--- src/rtl/srlvec_fifo_ctrl_if.sv ---
// Valid/ready stream bundle around the SRL-backed FIFO: write side (s_*) and read side (m_*).
// The FIFO uses the slave modport; the producer/consumer environment uses master.
interface srlvec_fifo_ctrl_if #(
    parameter int NBITS = 8
);
    logic [NBITS-1:0] s_tdata;
    logic             s_tvalid;
    logic             s_tready;
    logic [NBITS-1:0] m_tdata;
    logic             m_tvalid;
    logic             m_tready;

    modport slave (
        input  s_tdata, s_tvalid, m_tready,
        output s_tready, m_tdata, m_tvalid
    );

    modport master (
        output s_tdata, s_tvalid, m_tready,
        input  s_tready, m_tdata, m_tvalid
    );
endinterface

--- src/rtl/srlvec_fifo_ctrl.sv ---
// First-word-fall-through FIFO control around an external srlvec shift register.
// The SRL holds only data; pointer, occupancy and the registered output stage live here.
module srlvec_fifo_ctrl #(
    parameter int    NBITS     = 8,
    parameter string USE_SRL16 = "TRUE",
    localparam int   ADDR_BITS = (USE_SRL16 == "TRUE") ? 4 : 5
) (
    input  logic                 clk,
    input  logic                 rst,
    srlvec_fifo_ctrl_if.slave    bus,
    output logic [ADDR_BITS:0]   count,
    output logic                 srl_ce,
    output logic [NBITS-1:0]     srl_din,
    output logic [ADDR_BITS-1:0] srl_a,
    input  logic [NBITS-1:0]     srl_dout
);
    localparam int                   DEPTH    = 1 << ADDR_BITS;
    localparam int                   CW       = ADDR_BITS + 1;
    localparam logic [ADDR_BITS-1:0] PTR_LAST = ADDR_BITS'(DEPTH - 1);

    logic [ADDR_BITS-1:0] ptr_reg, ptr_next;
    logic                 srl_empty_reg, srl_empty_next;
    logic                 m_tvalid_reg, m_tvalid_next;
    logic [NBITS-1:0]     m_tdata_reg, m_tdata_next;
    logic [CW-1:0]        count_reg, count_next;

    logic srl_full;
    logic wr;
    logic ld;
    logic rd;

    // s_tready depends only on registered state, so a same-cycle read at full cannot open it.
    assign srl_full     = !srl_empty_reg && (ptr_reg == PTR_LAST);
    assign bus.s_tready = !srl_full;
    assign wr           = bus.s_tvalid && !srl_full;
    assign ld           = !srl_empty_reg && (!m_tvalid_reg || bus.m_tready);
    assign rd           = m_tvalid_reg && bus.m_tready;

    assign srl_ce       = wr;
    assign srl_din      = bus.s_tdata;
    assign srl_a        = ptr_reg;
    assign bus.m_tvalid = m_tvalid_reg;
    assign bus.m_tdata  = m_tdata_reg;
    assign count        = count_reg;

    always_comb begin
        ptr_next       = ptr_reg;
        srl_empty_next = srl_empty_reg;
        // On simultaneous write and load the shift moves the next-oldest entry onto ptr.
        if (wr && !ld) begin
            if (srl_empty_reg) begin
                srl_empty_next = 1'b0;
            end else begin
                ptr_next = ptr_reg + ADDR_BITS'(1);
            end
        end else if (ld && !wr) begin
            if (ptr_reg == '0) begin
                srl_empty_next = 1'b1;
            end else begin
                ptr_next = ptr_reg - ADDR_BITS'(1);
            end
        end
    end

    always_comb begin
        m_tvalid_next = m_tvalid_reg;
        m_tdata_next  = m_tdata_reg;
        if (ld) begin
            m_tvalid_next = 1'b1;
            m_tdata_next  = srl_dout;
        end else if (bus.m_tready) begin
            m_tvalid_next = 1'b0;
        end
        count_next = count_reg + CW'(wr) - CW'(rd);
    end

    always_ff @(posedge clk or posedge rst) begin
        if (rst) begin
            ptr_reg       <= '0;
            srl_empty_reg <= 1'b1;
            m_tvalid_reg  <= 1'b0;
            m_tdata_reg   <= '0;
            count_reg     <= '0;
        end else begin
            ptr_reg       <= ptr_next;
            srl_empty_reg <= srl_empty_next;
            m_tvalid_reg  <= m_tvalid_next;
            m_tdata_reg   <= m_tdata_next;
            count_reg     <= count_next;
        end
    end
endmodule

--- src/flat_wrapper.sv ---
// flat-port wrapper written by rule: the top's interface ports become plain ports
module srlvec_fifo_ctrl_flat 
#(
    parameter int    NBITS     = 8,
    parameter string USE_SRL16 = "    ",
    localparam int   ADDR_BITS = (USE_SRL16 == "    ") ? 4 : 5
)
  (clk, rst, count, srl_ce, srl_din, srl_a, srl_dout, bus_s_tdata, bus_s_tvalid, bus_m_tready, bus_s_tready, bus_m_tdata, bus_m_tvalid);
  srlvec_fifo_ctrl_if #(.NBITS(NBITS)) bus_i ();
  input  logic clk;
  input  logic rst;
  output logic [ADDR_BITS:0] count;
  output logic srl_ce;
  output logic [NBITS-1:0] srl_din;
  output logic [ADDR_BITS-1:0] srl_a;
  input  logic [NBITS-1:0] srl_dout;
  input wire logic [$bits(bus_i.s_tdata)-1:0] bus_s_tdata;
  input wire logic [$bits(bus_i.s_tvalid)-1:0] bus_s_tvalid;
  input wire logic [$bits(bus_i.m_tready)-1:0] bus_m_tready;
  output wire logic [$bits(bus_i.s_tready)-1:0] bus_s_tready;
  output wire logic [$bits(bus_i.m_tdata)-1:0] bus_m_tdata;
  output wire logic [$bits(bus_i.m_tvalid)-1:0] bus_m_tvalid;
  assign bus_i.s_tdata = bus_s_tdata;
  assign bus_i.s_tvalid = bus_s_tvalid;
  assign bus_i.m_tready = bus_m_tready;
  assign bus_s_tready = bus_i.s_tready;
  assign bus_m_tdata = bus_i.m_tdata;
  assign bus_m_tvalid = bus_i.m_tvalid;
  srlvec_fifo_ctrl #(.NBITS(NBITS), .USE_SRL16(USE_SRL16)) u_core (.clk(clk), .rst(rst), .bus(bus_i), .count(count), .srl_ce(srl_ce), .srl_din(srl_din), .srl_a(srl_a), .srl_dout(srl_dout));
endmodule
--- config.mk ---
export PLATFORM = asap7
export DESIGN_NAME = srlvec_fifo_ctrl_flat
export DESIGN_NICKNAME = d
export VERILOG_FILES = /design/src/rtl/srlvec_fifo_ctrl_if.sv /design/src/rtl/srlvec_fifo_ctrl.sv /design/src/flat_wrapper.sv
export SDC_FILE = /design/constraint.sdc
export NUM_CORES = 1
export LEC_CHECK = 0
export BUFFER_PORTS_ARGS = -buffer_cell BUFx2_ASAP7_75t_R
export CAP_MARGIN = 20
export CELL_PAD_IN_SITES_DETAIL_PLACEMENT = 0
export CELL_PAD_IN_SITES_GLOBAL_PLACEMENT = 1
export CORE_MARGIN = 1.5
export CORE_UTILIZATION = 41
export CORNER = TC
export CTS_CLUSTER_SIZE = 12
export DETAILED_ROUTE_END_ITERATION = 10
export GPL_ROUTABILITY_DRIVEN = 1
export PLACE_DENSITY_LB_ADDON = 0.1
export SLEW_MARGIN = 20
export SYNTH_ARGS = -nofsm -noshare
export SYNTH_HDL_FRONTEND = slang
export SYNTH_SLANG_ARGS = --single-unit
--- constraint.sdc ---
# times in ps, capacitances in fF
create_clock -name clk -period 670 [get_ports clk]
set_input_delay 134 -clock clk [delete_from_list [all_inputs] [get_ports clk]]
set_output_delay 134 -clock clk [all_outputs]
set_load 2 [all_outputs]
==> flow_summary.yaml, run 1 <==
critical_path:
  worstPathBufferInverterCount: 3
  crit_path_start_kind: "flip-flop"
  path_depth: 6
  critPathMaxStageDelay_ps: 91
  slowest_stage: "DFFASRHQNx1"
  worstPathCellList: "OR4x1, NOR3x1, INVx3, NAND2x2, INVx4, BUFx2"
  required_ps: 536
  crit_family: "simple AND/OR/NAND/NOR gates"
  crit_path_end_kind: "primary output"
  reg2regPathDepth: 12
  crit_type: "flip-flop to primary output"
  worstPathMaxFanout: 6
  crit_arrival_ps: 285
sta:
  tightestPinTransition_ps: 174
  hold_violations: 0
  clock_skew_ps: 3.67
  relSlewSlack_pct: 45.5
  final-max-slew-violation-count: 0
  fin_crit_ps: 419
  clock.fmax_mhz: 2390
  rsz0062_at_grt: "false"
  setup_viol: 0
  setup_tns_ps: 0
  timing.final.crit_share_pct: 62.5
layout:
  multi_input_area_sq_um: 6.98
  register_area_sq_um: 7.58
  drive_gt1_share_pct: 38.9
  final_util_pct: 52.0
  area_growth_pct: 21.9
  fin_nets: 186
  largest_reg_flops: 8
  num_antenna_cells: 0
  fill_cells: 244
detailed_routing:
  first_iter_violations: 8
  wl_um: 325
  detail_route.wl_per_cell_um: 1.56
  viasPerCell: 5.36
  drc: 0
  dr.pass1.iters: 2
  drtAntennaViolNets: 0
  vias: 1115
power:
  powerDensity_mw_per_mm2: 8030
  p_seq_share_pct: 39.0
  comb_power_share_pct: 50.6
  clockPowerShare_pct: 10.4
  max-vdd-ir-drop_uv: 2020
  internal_power_mw: 0.100
  p_total_mw: 0.165
  swShare_pct: 39.5
  p_switching_mw: 0.0654
  p_leak_nw: 12.6
synth:
  ys_ff_latch: 20
  syn_inst: 122
  synth_warnings: 1
  ys_types: 24
  avgSynthCellArea_sq_um: 0.138
  syn_area_sq_um: 16.9
  synth_seq_area_share_pct: 44.9
clock_network:
  cts-resized-gates: 0
  cts_hold_buf: 0
  worstSkewPairLatency_ps: 48
  cts_tree: "built"
  postCtsSetupBuffers: 0
  h-tree-depth: 1
  numCtsBuffers: 3
  root_buffer: "BUFx2"
  clk_pin_slew_worst_paths_ps: 37
  clock_path_buffers: 2
  cts.sinks: 20
run_status:
  status: "complete, no violations"
run:
  drv_cap: 0
global_route:
  grt_pass1_vias: 1081
  overflow: 0
  grt_max_degree: 21
  grt_pass1_wl_um: 535
  grt_use_total_pct: 4.72
floorplanning:
  die_h_um: 9.42
  ios: 48
  initial_core_util_pct: 42.7
  rows: 23
  die-area_sq_um: 88.7
  core_sq_um: 39.6
  die_x_um: 9.42
placed_design:
  gp_congestion: 0.498
  hpwl_um: 255
  io_buffers: 31
worst_hold_path:
  whs_path_depth: 1
  hold_path_class: "flip-flop to flip-flop"
-- cell type report --
class	instances	area share, %
multi-input combinational	60	33.9
inverter	27	6.09
clock inverter	1	0.354
timing repair buffer	31	11.0
tie	20	4.25
tap	46	6.52
clock buffer	3	1.06
sequential	20	36.8
-- Yosys cell counts --
| library cell | instances | area share (%) |
|---|---|---|
| NAND2x1 | 13 | 6.7 |
| OA21x2 | 13 | 7.9 |
| DFFASRHQNx1 | 20 | 45 |
| INVx4 | 1 | 0.52 |
| XOR2x2 | 1 | 0.95 |
| FAx1 | 3 | 3.6 |
| AND2x2 | 4 | 2.1 |
| OAI21x1 | 2 | 1.4 |
| AND5x1 | 2 | 1.4 |
| AND4x1 | 2 | 1.2 |
| OR4x1 | 4 | 2.4 |
| OAI22x1 | 1 | 0.86 |
| OR5x1 | 1 | 0.69 |
| AO21x1 | 1 | 0.52 |
| XNOR2x2 | 6 | 5.7 |
| XNOR2x1 | 3 | 3.1 |
| NOR2x1 | 1 | 0.52 |
| NOR3x1 | 1 | 0.95 |
| OR2x2 | 1 | 0.52 |
| NAND2x2 | 1 | 0.86 |
| BUFx2 | 14 | 6.0 |
| INVx3 | 1 | 0.43 |
| TIEHIx1 | 1 | 0.26 |
| INVx1 | 25 | 6.5 |
-- power by group through the flow --
stage	logic (mW)	registers [mW]	clock network, mW
2_1_floorplan	0.0717	0.0640	0
3_3_place_gp	0.0841	0.0657	0
3_5_place_dp	0.0843	0.0660	0
4_1_cts	0.0849	0.0648	0.0176
5_1_grt	0.0886	0.0660	0.0186
6_report	0.0837	0.0646	0.0171
-- stage by stage --
stage	setup slack, ps	hold WS (ps)	instance area, sq um	cells
global route	238	67.8	20.6	208
CTS	249	64.7	20.6	208
finish	251	63.8	20.6	208
global placement	207	66.3	20.3	204
floorplan	277	62.4	17.7	141
detailed placement	197	66.7	20.3	204
-- layout by cell type (no fill, tap or decap), drive strengths merged --
master / count
TIEHI: 20
BUF: 34
OR2: 1
NAND2: 14
INV: 28
AO21: 1
OA21: 13
XNOR2: 9
OAI21: 2
OR4: 4
OAI22: 1
DFFASRHQN: 20
AND2: 4
OR5: 1
AND4: 2
XOR2: 1
FA: 3
AND5: 2
NOR2: 1
NOR3: 1
-- worst paths after layout --
check	startpoint	to	slack (ps)
max reg2reg	u_core.srl_a[2]	u_core.srl_a[3]	259
min in group asynchronous	rst	u_core.count[4]	122
min reg2reg	u_core.srl_a[4]	u_core.srl_a[4]	64
max in group asynchronous	rst	u_core.srl_empty_reg	476
min	u_core.srl_a[4]	u_core.srl_a[4]	64
max	u_core.srl_a[2]	srl_ce	251
-- logic make-up (layout without fill, tap and decap cells) --
kind of cell | count (synthesis) | after routing | share of synthesized area (%)
adder cells (fa/ha/maj) | 3 | 3 | 3.63
other | 1 | 20 | 0.259
AO/OA/AOI/OAI | 17 | 17 | 10.6
flip-flops | 20 | 20 | 44.9
buffers and inverters | 41 | 62 | 13.5
AND/OR/NAND/NOR | 30 | 30 | 17.4
XOR/XNOR | 10 | 10 | 9.76
-- routing by layer --
metal	GRT usage, %	up-vias	routed length [um]
M7	0	-	0
M6	0	0	0
M5	3.07	0	29
M4	2.54	43	34
M3	7.97	57	135
M2	9.85	603	126
M1	-	412	-
(Power assumes the default switching activity.)
==> run 2: changes to the inputs <==
--- a/config.mk
+++ b/config.mk
@@ -10,7 +10,7 @@
 export CELL_PAD_IN_SITES_DETAIL_PLACEMENT = 0
 export CELL_PAD_IN_SITES_GLOBAL_PLACEMENT = 1
 export CORE_MARGIN = 1.5
-export CORE_UTILIZATION = 41
+export CORE_UTILIZATION = 38
 export CORNER = TC
 export CTS_CLUSTER_SIZE = 12
 export DETAILED_ROUTE_END_ITERATION = 10
==> constraint.sdc (replaced) <==
# times in ps, capacitances in fF
create_clock -name clk -period 390 [get_ports clk]
set_input_delay 78 -clock clk [delete_from_list [all_inputs] [get_ports clk]]
set_output_delay 78 -clock clk [all_outputs]
set_load 2 [all_outputs]
==> flow_summary.yaml, run 2 (synthesis results as in run 1) <==
global_route:
  overflow: 0
  grt_max_degree: 21
  grt_pass1_vias: 1054
  grt_use_total_pct: 4.20
  grt_pass1_wl_um: 490
layout:
  drive_gt1_share_pct: 41.0
  final_cells: 214
  fin_nets: 190
  num_antenna_cells: 0
  fill_cells: 236
  final_common_cell: "BUFx2"
  final_util_pct: 49.0
  final_cell_mix: "BUFx2, INVx1, DFFASRHQNx1, TIEHIx1"
  area_growth_pct: 24.9
  largest_reg_flops: 8
sta:
  setup_ws_ps: 12.5
  timing.final.crit_share_pct: 96.8
  clock_skew_ps: 3.84
  fin_crit_ps: 377
  tightestPinTransition_ps: 172
  final-max-slew-violation-count: 0
  rsz0062_at_grt: "false"
  clock.fmax_mhz: 2650
  relSlewSlack_pct: 46.3
  hold_violations: 0
  setup_tns_ps: 0
  setup_viol: 0
critical_path:
  required_ps: 424
  crit_path_start_kind: "flip-flop"
  worstPathBufferInverterCount: 3
  critPathMaxStageDelay_ps: 71
  crit_path_end_kind: "flip-flop"
  worstPathCellList: "OR4x1, NOR3x1, INVx3, NAND2x2, INVx4, AND2x4, INVx3, FAx1, FAx1, XOR2x2, NAND2x1, XNOR2x1"
  worstPathMaxFanout: 6
  crit_arrival_ps: 411
  slowest_stage: "DFFASRHQNx1"
  crit_type: "flip-flop to flip-flop"
  crit_family: "simple AND/OR/NAND/NOR gates"
clock_network:
  cts-resized-gates: 0
  worstSkewPairLatency_ps: 47
  postCtsSetupBuffers: 0
  cts_tree: "built"
  numCtsBuffers: 3
  cts_hold_buf: 0
  clk_pin_slew_worst_paths_ps: 37
  clock_path_buffers: 2
  cts.sinks: 20
  h-tree-depth: 1
  root_buffer: "BUFx2"
power:
  p_total_mw: 0.293
  powerDensity_mw_per_mm2: 13900
  max-vdd-ir-drop_uv: 2690
  p_leak_nw: 13.1
detailed_routing:
  wl_um: 309
  m4_length_um: 43
  drtAntennaViolNets: 0
  dr.pass1.iters: 3
  vias: 1133
  wl_m3_um: 130
  drc: 0
  detail_route.wl_per_cell_um: 1.44
  wl_m2_um: 108
  viasPerCell: 5.29
  first_iter_violations: 21
run:
  drv_cap: 0
floorplanning:
  rows: 24
  die_h_um: 9.67
  die-area_sq_um: 93.4
  initial_core_util_pct: 39.2
  die_x_um: 9.67
  ios: 48
  core_sq_um: 43.0
placed_design:
  place_ws_ps: 14.1
  hpwl_um: 251
  placedCellCount: 210
  io_buffers: 31
  gp_congestion: 0.494
worst_hold_path:
  hold_path_class: "primary input to flip-flop"
run_status:
  status: "complete, no violations"
==> run 2: changes by cell type in the layout (fill, tap and decap cells not counted), sizes merged <==
cell | before | now
BUF | 34 | 38
==> run 2: final timing paths <==
path                                              end             from  slack [ps]  cells past startpoint
worst max-delay path                  u_core.srl_a[3]  u_core.srl_a[1]          13                     12
worst min-delay path              u_core.bus.m_tvalid     bus_m_tready          42                      2
worst max register to register        u_core.srl_a[3]  u_core.srl_a[1]          13                     12
worst min register to register        u_core.srl_a[4]  u_core.srl_a[4]          64                      1
max in group asynchronous        u_core.srl_empty_reg              rst         253                      2
min in group asynchronous       u_core.bus.m_tdata[4]              rst          66                      2
==> run 2: area by class of cell <==
class / instances / area, sq um / share of cell area, %
well taps: 48 / 1.40 / 6.64
inverters: 27 / 1.28 / 6.09
clock inverters: 1 / 0.0729 / 0.346
clock buffers: 3 / 0.219 / 1.04
multi-input cells: 60 / 7.04 / 33.4
tie cells: 20 / 0.875 / 4.15
flip-flops and latches: 20 / 7.58 / 36.0
repair buffers: 35 / 2.61 / 12.4
==> run 2: stage by stage <==
step	hold WS, ps	area (sq um)
2_1_floorplan	62.4	17.8
3_3_place_gp	66.9	20.8
3_5_place_dp	66.4	20.8
4_1_cts	41.8	21.1
5_1_grt	41.2	21.1
6_report	42.1	21.1
==> run 2: worst reg2reg max path: stages (launching register included) <==
cell         delay, ps
DFFASRHQNx1         71
OR4x1               45
NOR3x1              25
INVx3               14
NAND2x2             20
INVx4               14
AND2x4              23
INVx3                9
FAx1                32
FAx1                39
XOR2x2              34
NAND2x1             14
XNOR2x1             24
==> run 2: where the power goes <==
group          internal, mW  switching [mW]
registers            0.0870          0.0194
clock network       0.00908          0.0202
logic                0.0820          0.0752
total                 0.178           0.115
==> run 2: per-layer routing <==
metal / track usage [%] / vias to the layer above / share of wire (%)
M6: 0 / 0 / 0
M2: 8.66 / 593 / 35
M5: 2.48 / 0 / 8.7
M7: 0 / - / 0
M3: 7.20 / 82 / 42
M4: 2.48 / 38 / 14
M1: - / 420 / -
==> run 3: changes to the inputs <==
--- a/config.mk
+++ b/config.mk
@@ -7,15 +7,13 @@
 export LEC_CHECK = 0
 export BUFFER_PORTS_ARGS = -buffer_cell BUFx2_ASAP7_75t_R
 export CAP_MARGIN = 20
-export CELL_PAD_IN_SITES_DETAIL_PLACEMENT = 0
-export CELL_PAD_IN_SITES_GLOBAL_PLACEMENT = 1
 export CORE_MARGIN = 1.5
-export CORE_UTILIZATION = 38
+export CORE_UTILIZATION = 50
 export CORNER = TC
 export CTS_CLUSTER_SIZE = 12
 export DETAILED_ROUTE_END_ITERATION = 10
 export GPL_ROUTABILITY_DRIVEN = 1
-export PLACE_DENSITY_LB_ADDON = 0.1
+export PLACE_DENSITY = 0.8
 export SLEW_MARGIN = 20
 export SYNTH_ARGS = -nofsm -noshare
 export SYNTH_HDL_FRONTEND = slang
==> flow_summary.yaml, run 3 (synthesis results as in run 1) <==
run_status:
  status: "complete, no violations"
detailed_routing:
  wl_um: 317
  vias: 1131
  viasPerCell: 5.44
  drc: 0
  first_iter_violations: 50
  drtAntennaViolNets: 0
  detail_route.wl_per_cell_um: 1.52
  dr.pass1.iters: 3
layout:
  final_common_cell: "BUFx2"
  fin_nets: 190
  final_util_pct: 64.2
  largest_reg_flops: 8
  final_area_sq_um: 21.0
  num_antenna_cells: 0
  drive_gt1_share_pct: 41.6
  final_cell_mix: "BUFx2, INVx1, DFFASRHQNx1, TIEHIx1"
  area_growth_pct: 24.5
  final_cells: 208
floorplanning:
  initial_core_util_pct: 51.5
  die_x_um: 8.81
  ios: 48
  core_sq_um: 32.8
  die_h_um: 8.81
  die-area_sq_um: 77.6
  rows: 21
critical_path:
  crit_path_start_kind: "flip-flop"
  required_ps: 422
  crit_type: "flip-flop to flip-flop"
  crit_arrival_ps: 403
  crit_path_end_kind: "flip-flop"
  worstPathMaxFanout: 6
sta:
  timing.final.crit_share_pct: 95.0
  whs_ps: 43.9
  fin_crit_ps: 370
  tightestPinTransition_ps: 168
  setup_viol: 0
  clock_skew_ps: 3.98
  final-max-slew-violation-count: 0
  rsz0062_at_grt: "false"
  relSlewSlack_pct: 47.4
  clock.fmax_mhz: 2700
  hold_violations: 0
clock_network:
  cts_tree: "built"
  clock_path_buffers: 2
  cts.sinks: 20
  h-tree-depth: 1
  postCtsSetupBuffers: 0
  clk_pin_slew_worst_paths_ps: 34
  numCtsBuffers: 3
  root_buffer: "BUFx2"
  worstSkewPairLatency_ps: 47
run:
  drv_cap: 0
placed_design:
  placedCellCount: 204
  io_buffers: 31
  gp_congestion: 0.481
  placed_area_sq_um: 20.6
  hpwl_um: 271
global_route:
  grt_use_total_pct: 5.24
  overflow: 0
  grt_max_degree: 21
  grt_pass1_wl_um: 509
  grt_pass1_vias: 1097
power:
  p_leak_nw: 13.3
  max-vdd-ir-drop_uv: 9680
  powerDensity_mw_per_mm2: 14200
worst_hold_path:
  hold_path_class: "primary input to flip-flop"
[run 3: changes by cell type in the layout (fill, tap and decap cells not counted), sizes merged]
cell,change
BUF,+1
INV,-1
[run 3: per-stage QoR]
| stage | total power [mW] | setup slack, ps | setup TNS (ps) |
|---|---|---|---|
| 2_1_floorplan | 0.234 | -1.16 | -1.16 |
| 3_3_place_gp | 0.265 | 23.4 | 0 |
| 3_5_place_dp | 0.268 | 7.50 | 0 |
| 4_1_cts | 0.301 | 9.53 | 0 |
| 5_1_grt | 0.311 | 3.52 | 0 |
| 6_report | 0.299 | 19.6 | 0 |
[run 3: critical path: stages (launching register included)]
cell         delay, ps
DFFASRHQNx1         70
OR4x1               45
NOR3x1              24
INVx3               13
NAND2x2             20
INVx4               13
AND2x4              23
INVx3                8
FAx1                29
FAx1                36
XOR2x2              33
NAND2x1             14
XNOR2x1             25
[run 3: path summary, 6_finish.rpt]
check,start,endpoint,slack [ps],cells after the start
worst min register to register,u_core.srl_a[4],u_core.srl_a[4],65,1
max in group asynchronous,rst,u_core.srl_empty_reg,253,2
worst max register to register,u_core.srl_a[1],u_core.srl_a[3],20,12
min in group asynchronous,rst,u_core.count[3],67,2
worst min-delay path,bus_m_tready,u_core.bus.m_tvalid,44,2
worst max-delay path,u_core.srl_a[1],u_core.srl_a[3],20,12
[run 3: repair_timing]
item                                    CTS  global route
hold buffers                              0             0
endpoints found under the setup margin    0             1
resized for setup                         0             1
[run 3: layout make-up]
class	instances	area, sq um
multi-input combinational	60	7.04
timing repair buffer	35	2.61
fill	179	11.7
tie	20	0.875
sequential	20	7.58
inverter	27	1.30
clock buffer	4	0.394
tap	42	1.22
[run 3: power breakdown]
part,switching (mW),internal [mW]
registers,0.0198,0.0871
logic,0.0753,0.0820
clock network,0.0186,0.0165
[run 3: layer usage]
metal / wire length (um) / vias up / track usage [%]
M1: - / 422 / -
M2: 91 / 601 / 9.21
M3: 159 / 64 / 10.5
M4: 33 / 42 / 2.01
M5: 33 / 2 / 4.13
M6: 0 / 0 / 0
M7: 0 / - / 0
